$ cat src/rtl/risc8_io_if.sv
`default_nettype none
// ============================================================================
// Module      : risc8_io_if
// Description : risc8 core data-bus signals as seen by an IO-space slave.
// Revision    : 1.0  initial release
// ============================================================================
interface risc8_io_if;
    logic [15:0] addr;
    logic        wen;
    logic        ren;
    logic [7:0]  wdata;
    logic [7:0]  rdata;
    logic        io_sel;

    modport master (output addr, wen, ren, wdata, input  rdata, io_sel);
    modport slave  (input  addr, wen, ren, wdata, output rdata, io_sel);
endinterface
`default_nettype wire

$ cat src/rtl/risc8_io.sv
`default_nettype none
// ============================================================================
// Module      : risc8_io
// Description : IO-space slave for risc8: N GPIO ports plus a prescaled
//               16-bit timer with compare, CTC and IRQ. Registered reads.
// Revision    : 1.0  initial release
// ============================================================================
module risc8_io #(
    parameter int          NPORTS      = 1,
    parameter logic [6:0]  PORT_BASE   = 7'h36,
    parameter logic [6:0]  TMR_BASE    = 7'h4C,
    parameter logic [15:0] IO_LIMIT    = 16'h60,
    parameter int          SYNC_STAGES = 2
) (
    input  logic                clk,
    input  logic                rst_n,
    risc8_io_if.slave           bus,
    input  logic [8*NPORTS-1:0] pin_in,
    output logic [8*NPORTS-1:0] port_out,
    output logic [8*NPORTS-1:0] ddr_out,
    output logic                irq
);
    localparam int c_W = 8 * NPORTS;

    function automatic logic [6:0] port_addr(input int k, input int off);
        return 7'(int'(PORT_BASE) - 3 * k + off);
    endfunction

    logic           w_io, w_wr, w_rd, w_tmr;
    logic [6:0]     w_a, w_toff;
    logic [7:0]     w_rdata;
    logic [c_W-1:0] w_pin;
    logic [9:0]     w_div_m1;
    logic           w_run, w_tick, w_match, w_cmp_set, w_tov_set;
    logic [1:0]     w_clr;

    logic [c_W-1:0] r_sync [SYNC_STAGES];
    logic [c_W-1:0] r_port, r_ddr;
    logic [15:0]    r_tcnt, r_ocr;
    logic [7:0]     r_temp, r_timsk, r_rdata;
    logic [3:0]     r_tccr;
    logic [1:0]     r_tifr;
    logic [9:0]     r_presc;
    logic           r_io_sel, r_irq;

    assign w_io   = bus.addr < IO_LIMIT;
    assign w_wr   = bus.wen & w_io;
    assign w_rd   = bus.ren & w_io;
    assign w_a    = bus.addr[6:0];
    assign w_toff = w_a - TMR_BASE;
    assign w_tmr  = (w_a >= TMR_BASE) && (w_toff < 7'd7);
    assign w_pin  = r_sync[SYNC_STAGES-1];

    function automatic logic tw(input logic [6:0] off);
        return w_wr && w_tmr && (w_toff == off);
    endfunction

    always_comb begin
        w_run = 1'b1;
        case (r_tccr[2:0])
            3'd1:    w_div_m1 = 10'd0;
            3'd2:    w_div_m1 = 10'd7;
            3'd3:    w_div_m1 = 10'd63;
            3'd4:    w_div_m1 = 10'd255;
            3'd5:    w_div_m1 = 10'd1023;
            default: begin
                w_div_m1 = 10'd0;
                w_run    = 1'b0;
            end
        endcase
    end

    // A CPU commit to TCNT suppresses the tick and its compare/overflow effects.
    assign w_tick    = w_run && (r_presc == w_div_m1) && !tw(7'd0);
    assign w_match   = r_tcnt == r_ocr;
    assign w_cmp_set = w_tick && w_match;
    assign w_tov_set = w_tick && (r_tcnt == 16'hFFFF) && !(w_match && r_tccr[3]);
    assign w_clr     = tw(7'd5) ? bus.wdata[1:0] : 2'b00;

    always_comb begin
        w_rdata = 8'h00;
        for (int k = 0; k < NPORTS; k++) begin
            if (w_a == port_addr(k, 0)) w_rdata = w_pin[8*k +: 8];
            if (w_a == port_addr(k, 1)) w_rdata = r_ddr[8*k +: 8];
            if (w_a == port_addr(k, 2)) w_rdata = r_port[8*k +: 8];
        end
        if (w_tmr) begin
            case (w_toff[2:0])
                3'd0:    w_rdata = r_tcnt[7:0];
                3'd1:    w_rdata = r_temp;
                3'd2:    w_rdata = r_ocr[7:0];
                3'd3:    w_rdata = r_ocr[15:8];
                3'd4:    w_rdata = {4'h0, r_tccr};
                3'd5:    w_rdata = {6'h00, r_tifr};
                3'd6:    w_rdata = r_timsk;
                default: w_rdata = 8'h00;
            endcase
        end
    end

    always_ff @(posedge clk or negedge rst_n) begin
        if (!rst_n) begin
            for (int i = 0; i < SYNC_STAGES; i++) r_sync[i] <= '0;
        end else begin
            r_sync[0] <= pin_in;
            for (int i = 1; i < SYNC_STAGES; i++) r_sync[i] <= r_sync[i-1];
        end
    end

    always_ff @(posedge clk or negedge rst_n) begin
        if (!rst_n) begin
            r_port <= '0;
            r_ddr  <= '0;
        end else if (w_wr) begin
            for (int k = 0; k < NPORTS; k++) begin
                if (w_a == port_addr(k, 0)) r_port[8*k +: 8] <= r_port[8*k +: 8] ^ bus.wdata;
                if (w_a == port_addr(k, 1)) r_ddr[8*k +: 8]  <= bus.wdata;
                if (w_a == port_addr(k, 2)) r_port[8*k +: 8] <= bus.wdata;
            end
        end
    end

    always_ff @(posedge clk or negedge rst_n) begin
        if (!rst_n) begin
            r_tcnt   <= 16'h0000;
            r_ocr    <= 16'hFFFF;
            r_tccr   <= 4'h0;
            r_tifr   <= 2'b00;
            r_timsk  <= 8'h00;
            r_temp   <= 8'h00;
            r_presc  <= 10'd0;
            r_irq    <= 1'b0;
            r_rdata  <= 8'h00;
            r_io_sel <= 1'b0;
        end else begin
            r_io_sel <= (bus.wen | bus.ren) & w_io;
            if (w_rd) r_rdata <= w_rdata;

            if (tw(7'd1) || tw(7'd3))              r_temp <= bus.wdata;
            else if (w_rd && w_tmr && w_toff == 7'd0) r_temp <= r_tcnt[15:8];

            if (tw(7'd0))    r_tcnt <= {r_temp, bus.wdata};
            else if (w_tick) r_tcnt <= (w_match && r_tccr[3]) ? 16'h0000 : r_tcnt + 16'd1;

            if (tw(7'd2)) r_ocr   <= {r_temp, bus.wdata};
            if (tw(7'd4)) r_tccr  <= bus.wdata[3:0];
            if (tw(7'd6)) r_timsk <= bus.wdata;

            if (tw(7'd4))    r_presc <= 10'd0;
            else if (w_run)  r_presc <= (r_presc == w_div_m1) ? 10'd0 : r_presc + 10'd1;

            r_tifr <= (r_tifr & ~w_clr) | {w_cmp_set, w_tov_set};
            r_irq  <= |(r_tifr & r_timsk[1:0]);
        end
    end

    assign bus.rdata  = r_rdata;
    assign bus.io_sel = r_io_sel;
    assign port_out   = r_port;
    assign ddr_out    = r_ddr;
    assign irq        = r_irq;
endmodule
`default_nettype wire

$ cat src/flat_wrapper.sv
// flat-port wrapper written by rule: the top's interface ports become plain ports
module risc8_io_flat 
#(
    parameter int          NPORTS      = 1,
    parameter logic [6:0]  PORT_BASE   = 7'h36,
    parameter logic [6:0]  TMR_BASE    = 7'h4C,
    parameter logic [15:0] IO_LIMIT    = 16'h60,
    parameter int          SYNC_STAGES = 2
)
  (clk, rst_n, pin_in, port_out, ddr_out, irq, bus_addr, bus_wen, bus_ren, bus_wdata, bus_rdata, bus_io_sel);
  risc8_io_if bus_i ();
  input  logic clk;
  input  logic rst_n;
  input  logic [8*NPORTS-1:0] pin_in;
  output logic [8*NPORTS-1:0] port_out;
  output logic [8*NPORTS-1:0] ddr_out;
  output logic irq;
  input wire logic [$bits(bus_i.addr)-1:0] bus_addr;
  input wire logic [$bits(bus_i.wen)-1:0] bus_wen;
  input wire logic [$bits(bus_i.ren)-1:0] bus_ren;
  input wire logic [$bits(bus_i.wdata)-1:0] bus_wdata;
  output wire logic [$bits(bus_i.rdata)-1:0] bus_rdata;
  output wire logic [$bits(bus_i.io_sel)-1:0] bus_io_sel;
  assign bus_i.addr = bus_addr;
  assign bus_i.wen = bus_wen;
  assign bus_i.ren = bus_ren;
  assign bus_i.wdata = bus_wdata;
  assign bus_rdata = bus_i.rdata;
  assign bus_io_sel = bus_i.io_sel;
  risc8_io #(.NPORTS(NPORTS), .PORT_BASE(PORT_BASE), .TMR_BASE(TMR_BASE), .IO_LIMIT(IO_LIMIT), .SYNC_STAGES(SYNC_STAGES)) u_core (.clk(clk), .rst_n(rst_n), .bus(bus_i), .pin_in(pin_in), .port_out(port_out), .ddr_out(ddr_out), .irq(irq));
endmodule
$ cat config.mk
export PLATFORM = asap7
export DESIGN_NAME = risc8_io_flat
export DESIGN_NICKNAME = d
export VERILOG_FILES = /design/src/rtl/risc8_io_if.sv /design/src/rtl/risc8_io.sv /design/src/flat_wrapper.sv
export SDC_FILE = /design/constraint.sdc
export NUM_CORES = 1
export LEC_CHECK = 0
export BUFFER_PORTS_ARGS = -buffer_cell BUFx2_ASAP7_75t_R
export CAP_MARGIN = 20
export CELL_PAD_IN_SITES_DETAIL_PLACEMENT = 0
export CELL_PAD_IN_SITES_GLOBAL_PLACEMENT = 1
export CORE_MARGIN = 1
export CORE_UTILIZATION = 44
export CORNER = TC
export DETAILED_ROUTE_END_ITERATION = 10
export GPL_ROUTABILITY_DRIVEN = 0
export HOLD_SLACK_MARGIN = 8.0
export PLACE_DENSITY = 0.79
export SLEW_MARGIN = 20
export SYNTH_ARGS = -nofsm -noshare
export SYNTH_HDL_FRONTEND = slang
export SYNTH_SLANG_ARGS = --single-unit
$ cat constraint.sdc
# times in ps, capacitances in fF
create_clock -name clk -period 320 [get_ports clk]
set_input_delay 0 -clock clk [delete_from_list [all_inputs] [get_ports clk]]
set_output_delay 0 -clock clk [all_outputs]
set_load 2 [all_outputs]
==> results of run 1 <==
tightest hold or removal path, delay by kind of cell:
| kind | cells | cell delay, ps |
|---|---|---|
| buf+inv | 6 | 117 |
flip-flops by register name, indices dropped and copies added, names as in the netlist:
signal             count
u_core.r_ocr          16
u_core.r_tcnt         16
u_core.r_presc        10
u_core.bus.rdata       8
u_core.ddr_out         8
u_core.port_out        8
u_core.r_sync          8
u_core.r_temp          8
u_core.r_timsk         8
u_core.w_pin           8
u_core.r_tccr          4
u_core.r_tifr          2
u_core.bus.io_sel      1
u_core.irq             1
cell usage after synthesis (2+ instances only):
| master | count | area, um^2 |
|---|---|---|
| AND5x1 | 5 | 0.583 |
| AO221x1 | 14 | 2.04 |
| AO21x1 | 46 | 4.02 |
| OAI21x1 | 7 | 0.816 |
| AND2x2 | 31 | 2.71 |
| OR5x1 | 3 | 0.350 |
| NOR2x1 | 35 | 3.06 |
| BUFx6f | 2 | 0.292 |
| XOR2x2 | 3 | 0.481 |
| OAI22x1 | 3 | 0.437 |
| NAND3x1 | 2 | 0.321 |
| AOI21x1 | 17 | 1.98 |
| XNOR2x2 | 24 | 3.85 |
| BUFx2 | 17 | 1.24 |
| OR2x2 | 22 | 1.92 |
| AND3x1 | 18 | 1.57 |
| AND3x2 | 3 | 0.306 |
| INVx1 | 77 | 3.37 |
| OR3x1 | 28 | 2.45 |
| DFFASRHQNx1 | 106 | 40.2 |
| AO32x1 | 2 | 0.233 |
| AND4x1 | 14 | 1.43 |
| NOR3x1 | 3 | 0.481 |
| AO22x2 | 4 | 0.583 |
| AO22x1 | 2 | 0.262 |
| BUFx3 | 6 | 0.525 |
| OA22x2 | 5 | 0.729 |
| OA21x2 | 32 | 3.27 |
| OR4x1 | 6 | 0.612 |
| OA222x2 | 14 | 2.45 |
| BUFx4f | 2 | 0.233 |
| NAND2x1 | 29 | 2.54 |
| OA211x2 | 12 | 1.40 |
final cells by class:
type	count	area share, %
clock buffers	10	0.994
clock inverters	6	1.10
inverters	78	3.06
multi-input cells	391	37.3
flip-flops and latches	106	35.6
well taps	104	2.69
tie cells	106	4.11
repair buffers	216	15.2
cells by family (layout without fill, tap and decap cells):
kind of cell	after synthesis	in the layout	share of synthesized area, %
and+or+nand+nor	202	202	21.4
AOI/OAI and AO/OA	162	162	21.4
DFF	106	106	45.7
buffers and inverters	105	310	6.52
xor gates and xnor gates	27	27	4.92
other	1	106	0.0497
worst max-delay path by stage:
| stage | from | to | slack, ps | depth (start not counted) |
|---|---|---|---|---|
| finish | u_core.r_tcnt[1]$_DFFE_PN0P_ | u_core.r_tcnt[2]$_DFFE_PN0P_ | -9 | 8 |
| CTS | u_core.r_tcnt[1]$_DFFE_PN0P_ | u_core.r_tcnt[2]$_DFFE_PN0P_ | -5 | 8 |
| global route | u_core.r_tcnt[1]$_DFFE_PN0P_ | u_core.r_tcnt[2]$_DFFE_PN0P_ | -13 | 8 |
| global placement | u_core.r_tccr[2]$_DFFE_PN0P_ | u_core.r_tcnt[9]$_DFFE_PN0P_ | -3 | 7 |
| floorplan | u_core.r_tcnt[0]$_DFFE_PN0P_ | u_core.r_tcnt[15]$_DFFE_PN0P_ | -19 | 8 |
| detailed placement | u_core.r_tccr[2]$_DFFE_PN0P_ | u_core.r_tcnt[12]$_DFFE_PN0P_ | -11 | 7 |
metrics by stage:
stage | instances | hold slack, ps | power [uW] | util [%]
6_report | 1017 | 9.50 | 595 | 57.1
5_1_grt | 1017 | 8.06 | 612 | 57.1
4_1_cts | 1015 | 8.07 | 596 | 56.9
3_5_place_dp | 909 | 5.55 | 364 | 52.4
3_3_place_gp | 909 | 5.39 | 363 | 52.4
2_1_floorplan | 708 | -26.7 | 336 | -
power groups by stage:
stage | sequential (uW) | clock, uW | combinational [uW]
after detailed placement | 304 | 0 | 60.2
after floorplan | 303 | 0 | 32.8
after global routing | 293 | 236 | 82.2
after global placement | 304 | 0 | 59.9
after CTS | 293 | 226 | 76.7
final | 293 | 224 | 78.1
layer usage:
layer  up-vias  share of wire (%)
M6           0                  0
M1        2602                  -
M5           0                2.2
M4          52                 12
M2        4063                 36
M7           -                  0
M3         495                 50
timing repair:
item | 4_1_cts | 5_1_grt
hold endpoints to repair | 165 | 0
setup buffers | 5 | 2
pin swaps | 5 | 7
hold buffers | 85 | 0
setup endpoints to repair | 16 | 17
gates resized for setup | 2 | 1
==> impl_metrics.toml, run 1 <==
[sta]
worst_slack_ps = -8.70
setup_viol = 15
tightestPinTransition_ps = 153
hold_viol = 0
finalCritPeriodShare_pct = 103
finalMaxSlewViolations = 0
period_needed_ps = 329
finalSetupTns_ps = -50.7
relSlewSlack_pct = 52.2
rsz0062_at_grt = "yes"
timing.fmax_ghz = 3.04
skew_ps = 6.98

[detailed_routing]
wl_m3_mm = 1.15
wl_m4_um = 273
dr.pass1.iters = 4
drtIter0Drc = 207
wl_per_cell_um = 2.28
postRouteAntennaNets = 0
vias = 7212
drt-total-wl_mm = 2.31
drt-vias-per-instance = 7.09
drt-m2-wl_um = 840
drt_drc_violations_left = 0

[logic_synthesis]
synth-async-reset-ratio_pct = 100
avgSynthCellArea_um2 = 0.146
yosys_register_bits = 106
synth.yosys.seq_area_share_pct = 45.7
netlist_area_um2 = 87.9
synth_cell_types = 42
synth_flop_cell = "DFFASRHQNx1"
ys_warn_count = 1
synthCells = 603

[critical_path]
cp_slowest_cell = "DFFASRHQNx1"
crit_chain = "XNOR2x2 > AND4x1 > AND5x1 > AO33x2 > BUFx6f > NOR2x1 > OA21x2 > AO21x1"
worstPathBufferInverterCount = 1
critPathMaxStageDelay_ps = 80
r2r_setup_slack_ps = -9
cp-start-kind = "flip-flop"
crit_family = "compound AO/OA/AOI/OAI gates"
cp_max_fo = 6
r2r-end = "u_core.r_tcnt[2]$_DFFE_PN0P_"
arrival_ps = 396
ff2ff_path_depth = 8
required_ps = 387
path_class = "flip-flop to flip-flop"
end_kind = "flip-flop"
reg2reg_from = "u_core.r_tcnt[1]$_DFFE_PN0P_"

[clock_tree]
clk_pin_slew_ps = 35
clock_path_buffers = 2
clk_latency_ps = 71
numCtsBuffers = 9
cts_tree = "built"
clock-root-buffer = "BUFx4"
h-tree-depth = 3
cts_sinks = 106

[finish]
layout_common_cells = "BUFx2, DFFASRHQNx1, TIEHIx1"
area_delta_synth_final_pct = 28.4
seq_area_um2 = 40.2
fillers = 1040
stdcell_area_um2 = 113
multiInputGateArea_um2 = 42.1
finalNetCount = 944
final_common_cell = "BUFx2"
diodes = 0
layout-drive-gt1-share_pct = 43.0

[placed_design]
portBuffers = 61
dpl.hpwl_mm = 1.64
post-place-ws_ps = -11.1
dpl_cell_area_um2 = 104

[power]
ir_drop_mv = 2.45
seqPwrFrac_pct = 49.3
netSwitchingFraction_pct = 32.5
p_leak_uw = 0.101
p_int_uw = 402
pwr-share-comb_pct = 13.1
powerDensity_nw_per_um2 = 5270
switchingPower_uw = 193
clkPwrFrac_pct = 37.6

[grt]
grt_pass1_wl_mm = 3.52
grt_max_degree = 29
top_usage_layer = "M2"
grt_util_m2_pct = 26.4
gr-total-overflow = 0
grtUsageTotal_pct = 10.8
m4_usage_pct = 2.40
use_m3_pct = 21.7
first_global_vias = 6458

[floorplanning]
core_area_um2 = 198
start_util_pct = 44.4
die_w_um = 16.1
fp-row-count = 52
dieArea_um2 = 260
io-pin-count = 62
die_h_um = 16.1

[outcome]
violations = "negative setup slack"
outcome = "finished with violations"

[worst_hold_path]
worstHoldPathType = "input port to async pin"

[flow_run]
drv_cap = 0
(Power assumes the default switching activity.)
==> inputs of run 2 (changes only) <==
Settings changed: CELL_PAD_IN_SITES_GLOBAL_PLACEMENT 1 to 2, CORE_UTILIZATION 44 to 37.
==> run 2 against run 1 <==
  * The flow still finishes with violations (negative setup slack)
  * Final cell count up 2.1%
  * Non-clock buffer count up 13
  * Wire length increased by 5.7%
  * Via count grew 1.2%
  * Sequential share of layout area fell by 0.57 points
  * Critical path type unchanged
  * Critical endpoint is now u_core.r_tcnt[3]$_DFFE_PN0P_
==> impl_metrics.toml, run 2 (synthesized netlist as in run 1, its figures left out) <==
[outcome]
outcome = "finished with violations"
violations = "negative setup slack"

[worst_hold_path]
hp-start = "bus_wdata[4]"
worstHoldPathType = "input port to flip-flop"
holdPathStages = 5

[detailed_routing]
wl_m4_um = 254
wl_per_cell_um = 2.36
drt-m2-wl_um = 951
postRouteAntennaNets = 0
vias = 7297
drt_drc_violations_left = 0
drt-total-wl_mm = 2.45
wl_m3_mm = 1.20
drtIter0Drc = 220
drt-vias-per-instance = 7.03
dr.pass1.iters = 4

[sta]
rsz0062_at_grt = "yes"
hold_viol = 0
worst_slack_ps = -3.22
setup_viol = 4
finalMaxSlewViolations = 0
tightestPinTransition_ps = 231
finalCritPeriodShare_pct = 101
relSlewSlack_pct = 27.8
skew_ps = 6.83
period_needed_ps = 323
timing.fmax_ghz = 3.09

[grt]
use_m3_pct = 19.7
m4_usage_pct = 2.57
grt_max_degree = 43
grt_pass1_wl_mm = 3.71
first_global_vias = 6584
top_usage_layer = "M2"
gr-total-overflow = 0
grt_util_m2_pct = 24.2
grtUsageTotal_pct = 9.88

[floorplanning]
core_area_um2 = 233
io-pin-count = 62
die_w_um = 17.4
start_util_pct = 37.8
die_h_um = 17.4
fp-row-count = 56
dieArea_um2 = 303

[clock_tree]
clock_path_buffers = 2
clk_pin_slew_ps = 35
numCtsBuffers = 9
cts_sinks = 106
cts_tree = "built"
clock-root-buffer = "BUFx4"
h-tree-depth = 3
clk_latency_ps = 71

[finish]
stdcell_area_um2 = 115
reg_top3 = "u_core.r_ocr x16, u_core.r_tcnt x16, u_core.r_presc x10"
fin_util_pct = 49.3
finalNetCount = 957
layout-drive-gt1-share_pct = 44.0
area_delta_synth_final_pct = 30.5
instances_no_fill = 1038
layout_common_cells = "BUFx2, DFFASRHQNx1, TIEHIx1"
final_common_cell = "BUFx2"
diodes = 0

[critical_path]
cp-start-kind = "flip-flop"
reg2reg_from = "u_core.r_tcnt[1]$_DFFE_PN0P_"
ff2ff_path_depth = 8
path_class = "flip-flop to flip-flop"
cp_max_fo = 6
end_kind = "flip-flop"
cp-startpoint = "u_core.r_tcnt[1]$_DFFE_PN0P_"
required_ps = 387
arrival_ps = 390

[placed_design]
dp.cells = 922
dpl_cell_area_um2 = 104
dpl.hpwl_mm = 1.74
portBuffers = 61
post-place-ws_ps = -10.2

[power]
p_leak_uw = 0.103
ir_drop_mv = 2.62
powerDensity_nw_per_um2 = 5190
p_total_uw = 595

[flow_run]
drv_cap = 0
==> run 2: cell count changes in the layout (fill, tap and decap cells not counted), sizes merged <==
cell	change
BUF	+12
CKINVDC	+2
INV	-1
==> run 2: path summary, 6_finish.rpt <==
check / end / slack [ps]
min in group asynchronous: u_core.r_sync[13]$_DFF_PN0_ / 27
max reg2reg: u_core.r_tcnt[3]$_DFFE_PN0P_ / -3
max: u_core.r_tcnt[3]$_DFFE_PN0P_ / -3
min reg2reg: u_core.w_pin[6]$_DFF_PN0_ / 45
min: u_core.r_timsk[4]$_DFFE_PN0P_ / 11
max in group asynchronous: u_core.r_ocr[14]$_DFFE_PN1P_ / 167
==> run 2: area by class of cell <==
class                           instances  area [um^2]
Tap cell                              112         3.27
Clock inverter                          7         1.81
Tie cell                              106         4.64
Clock buffer                            9        0.919
Inverter                               78         3.46
Sequential cell                       106         40.2
Multi-Input combinational cell        391         42.3
Timing Repair Buffer                  229         18.2
Fill cell                            1227          118
==> run 2: stage by stage <==
stage               setup TNS (ps)  hold slack [ps]
global route                 -65.4             8.10
detailed placement           -37.9             5.50
floorplan                    -39.0            -26.7
CTS                          -4.50             8.08
global placement             -11.3             5.38
finish                       -6.01             10.7
==> run 2: what timing repair did <==
action | 4_1_cts | 5_1_grt
setup buffers | 6 | 3
hold buffers | 90 | 1
endpoints found under the setup margin | 14 | 15
pin swaps | 9 | 11
endpoints found under the hold margin | 113 | 2
cloned | 0 | 0
resized for setup | 2 | 2
==> run 2: metal layers <==
layer	up-vias	part of all wire, %
M7	-	0
M6	0	0
M5	0	1.8
M4	44	10
M3	488	49
M2	4137	39
M1	2628	-
==> run 2: worst max-delay path: stages, from the launching register on <==
cell         delay [ps]
DFFASRHQNx1          78
XNOR2x2              37
AND4x1               27
AND5x1               41
AO33x2               54
BUFx6f               27
NOR2x1                9
OA21x2               24
AO21x1               22
==> run 2: where the power goes <==
group	leakage (uW)	total, uW	internal (uW)	switching (uW)
combinational	0.0820	79.1	34.0	45.0
sequential	0.0191	293	291	2.19
clock	0.00209	223	68.0	155
==> inputs of run 3 (changes only) <==
Settings changed: PLACE_DENSITY 0.79 to default, PLACE_DENSITY_LB_ADDON from default to 0.1.
==> run 3 against run 2 <==
  * The flow still finishes with violations (negative setup slack)
  * Combinational power grew 1%
  * Fmax shrank 0.16%
  * Sequential share of layout area is essentially flat
  * Clock skew grew 1.3 ps
  * Via count shrank 0.78%
  * Critical endpoint is now u_core.r_tcnt[11]$_DFFE_PN0P_
  * Highest routed layer unchanged
==> impl_metrics.toml, run 3 (synthesized netlist as in run 1, its figures left out) <==
[power]
p_int_uw = 396
netSwitchingFraction_pct = 34.4
seqPwrFrac_pct = 48.5
powerDensity_nw_per_um2 = 5270
ir_drop_mv = 2.46
switchingPower_uw = 208
pwr-share-comb_pct = 13.2
p_leak_uw = 0.103
clkPwrFrac_pct = 38.2

[detailed_routing]
drt_drc_violations_left = 0
drtIter0Drc = 210
wl_per_cell_um = 2.39
wl_m3_mm = 1.23
wl_m4_um = 223
dr.pass1.iters = 4
drt-vias-per-instance = 6.95
drt-total-wl_mm = 2.49
dr.max_layer_used = "M5"
drt-m2-wl_um = 997
vias = 7240
postRouteAntennaNets = 0

[critical_path]
worstPathBufferInverterCount = 1
cp_max_fo = 11
end_kind = "flip-flop"
critPathMaxStageDelay_ps = 80
cp-start-kind = "flip-flop"
crit_family = "compound AO/OA/AOI/OAI gates"
path_class = "flip-flop to flip-flop"
crit_chain = "AND2x2 > OR3x1 > AO22x1 > OR2x2 > OA33x2 > BUFx6f > OA21x2 > AO221x1"
cp_slowest_cell = "DFFASRHQNx1"
arrival_ps = 391
required_ps = 387

[flow_run]
drv_cap = 0

[clock_tree]
clk_pin_slew_ps = 35
clock-root-buffer = "BUFx4"
clk_latency_ps = 73
h-tree-depth = 3
cts_tree = "built"
clock_path_buffers = 2
cts_sinks = 106
numCtsBuffers = 9

[sta]
finalMaxSlewViolations = 0
tightestPinTransition_ps = 206
relSlewSlack_pct = 35.8
hold_viol = 0
timing.fmax_ghz = 3.09
finalCritPeriodShare_pct = 101
rsz0062_at_grt = "yes"
worst_slack_ps = -3.73
setup_viol = 8
period_needed_ps = 324
skew_ps = 8.15

[grt]
gr-total-overflow = 0
grt_pass1_wl_mm = 3.76
first_global_vias = 6594
grt_max_degree = 36
grtUsageTotal_pct = 10.1

[finish]
fillers = 1236
layout-drive-gt1-share_pct = 44.1
area_delta_synth_final_pct = 30.3
instances_no_fill = 1041
final_common_cell = "BUFx2"
diodes = 0
reg_top3 = "u_core.r_ocr x16, u_core.r_tcnt x16, u_core.r_presc x10"
layout_common_cells = "BUFx2, DFFASRHQNx1, TIEHIx1"
finalNetCount = 960

[floorplanning]
die_h_um = 17.4
fp-row-count = 56
dieArea_um2 = 303
die_w_um = 17.4
io-pin-count = 62
core_area_um2 = 233
start_util_pct = 37.8

[outcome]
outcome = "finished with violations"
violations = "negative setup slack"

[placed_design]
dp.cells = 927
post-place-ws_ps = -11.8
dpl.hpwl_mm = 1.79
portBuffers = 61

[worst_hold_path]
worstHoldPathType = "input port to flip-flop"
[run 3: changes by cell type in the layout (fill, tap and decap cells not counted), sizes merged]
cell,delta
INV,+2
CKINVDC,-2
BUF,+3
[run 3: layout make-up]
cell class                      instances  area, um^2  area share [%]
Clock buffer                            9       0.919           0.802
Sequential cell                       106        40.2            35.1
Tie cell                              106        4.64            4.05
Multi-Input combinational cell        391        42.3            36.9
Clock inverter                          7        1.43            1.25
Inverter                               78        3.46            3.02
Tap cell                              112        3.27            2.85
Timing Repair Buffer                  232        18.4            16.1
[run 3: what timing repair did]
item,in CTS,in global routing
hold buffers,94,0
hold endpoints to repair,175,0
resized for setup,3,1
endpoints found under the setup margin,12,16
pin swaps,8,8
setup buffers,4,0
[run 3: worst paths after layout]
check,cells past startpoint,slack (ps),startpoint,end
max in group asynchronous,6,184,rst_n,u_core.r_ocr[15]$_DFFE_PN1P_
worst min-delay path,4,11,bus_addr[12],u_core.bus.rdata[4]$_DFFE_PN0P_
worst max register to register,8,-4,u_core.r_tccr[2]$_DFFE_PN0P_,u_core.r_tcnt[11]$_DFFE_PN0P_
worst min register to register,1,44,u_core.r_sync[14]$_DFF_PN0_,u_core.w_pin[6]$_DFF_PN0_
worst max-delay path,8,-4,u_core.r_tccr[2]$_DFFE_PN0P_,u_core.r_tcnt[11]$_DFFE_PN0P_
min in group asynchronous,7,26,rst_n,u_core.w_pin[1]$_DFF_PN0_
[run 3: through the flow]
| stage | power [uW] | hold slack, ps | area [um^2] | util [%] | TNS, ps |
|---|---|---|---|---|---|
| detailed placement | 365 | 5.49 | 105 | 45.0 | -53.6 |
| floorplan | 336 | -26.7 | 92.6 | - | -39.0 |
| finish | 604 | 11.3 | 115 | 49.2 | -12.5 |
| CTS | 609 | 8.74 | 114 | 49.2 | -11.3 |
| global placement | 365 | 5.41 | 105 | 45.0 | -10.7 |
| global route | 623 | 8.91 | 115 | 49.2 | -96.9 |
[run 3: tightest hold or removal path, delay by kind of cell]
family                 cells  cell delay (ps)
AO/OA/AOI/OAI              1               16
buffers and inverters      1               14
AND/OR/NAND/NOR            2               70
[run 3: power by group through the flow]
stage	clock (uW)	combinational [uW]	sequential, uW
floorplan	0	32.8	303
global placement	0	61.2	304
detailed placement	0	61.5	304
CTS	236	79.3	293
global route	245	84.6	293
finish	231	80.0	293
[run 3: layer usage]
layer  vias to the layer above  track usage, %
M3                         409            20.7
M2                        4154            24.3
M7                           -               0
M5                           0            1.78
M1                        2634               -
M6                           0               0
M4                          43            2.31
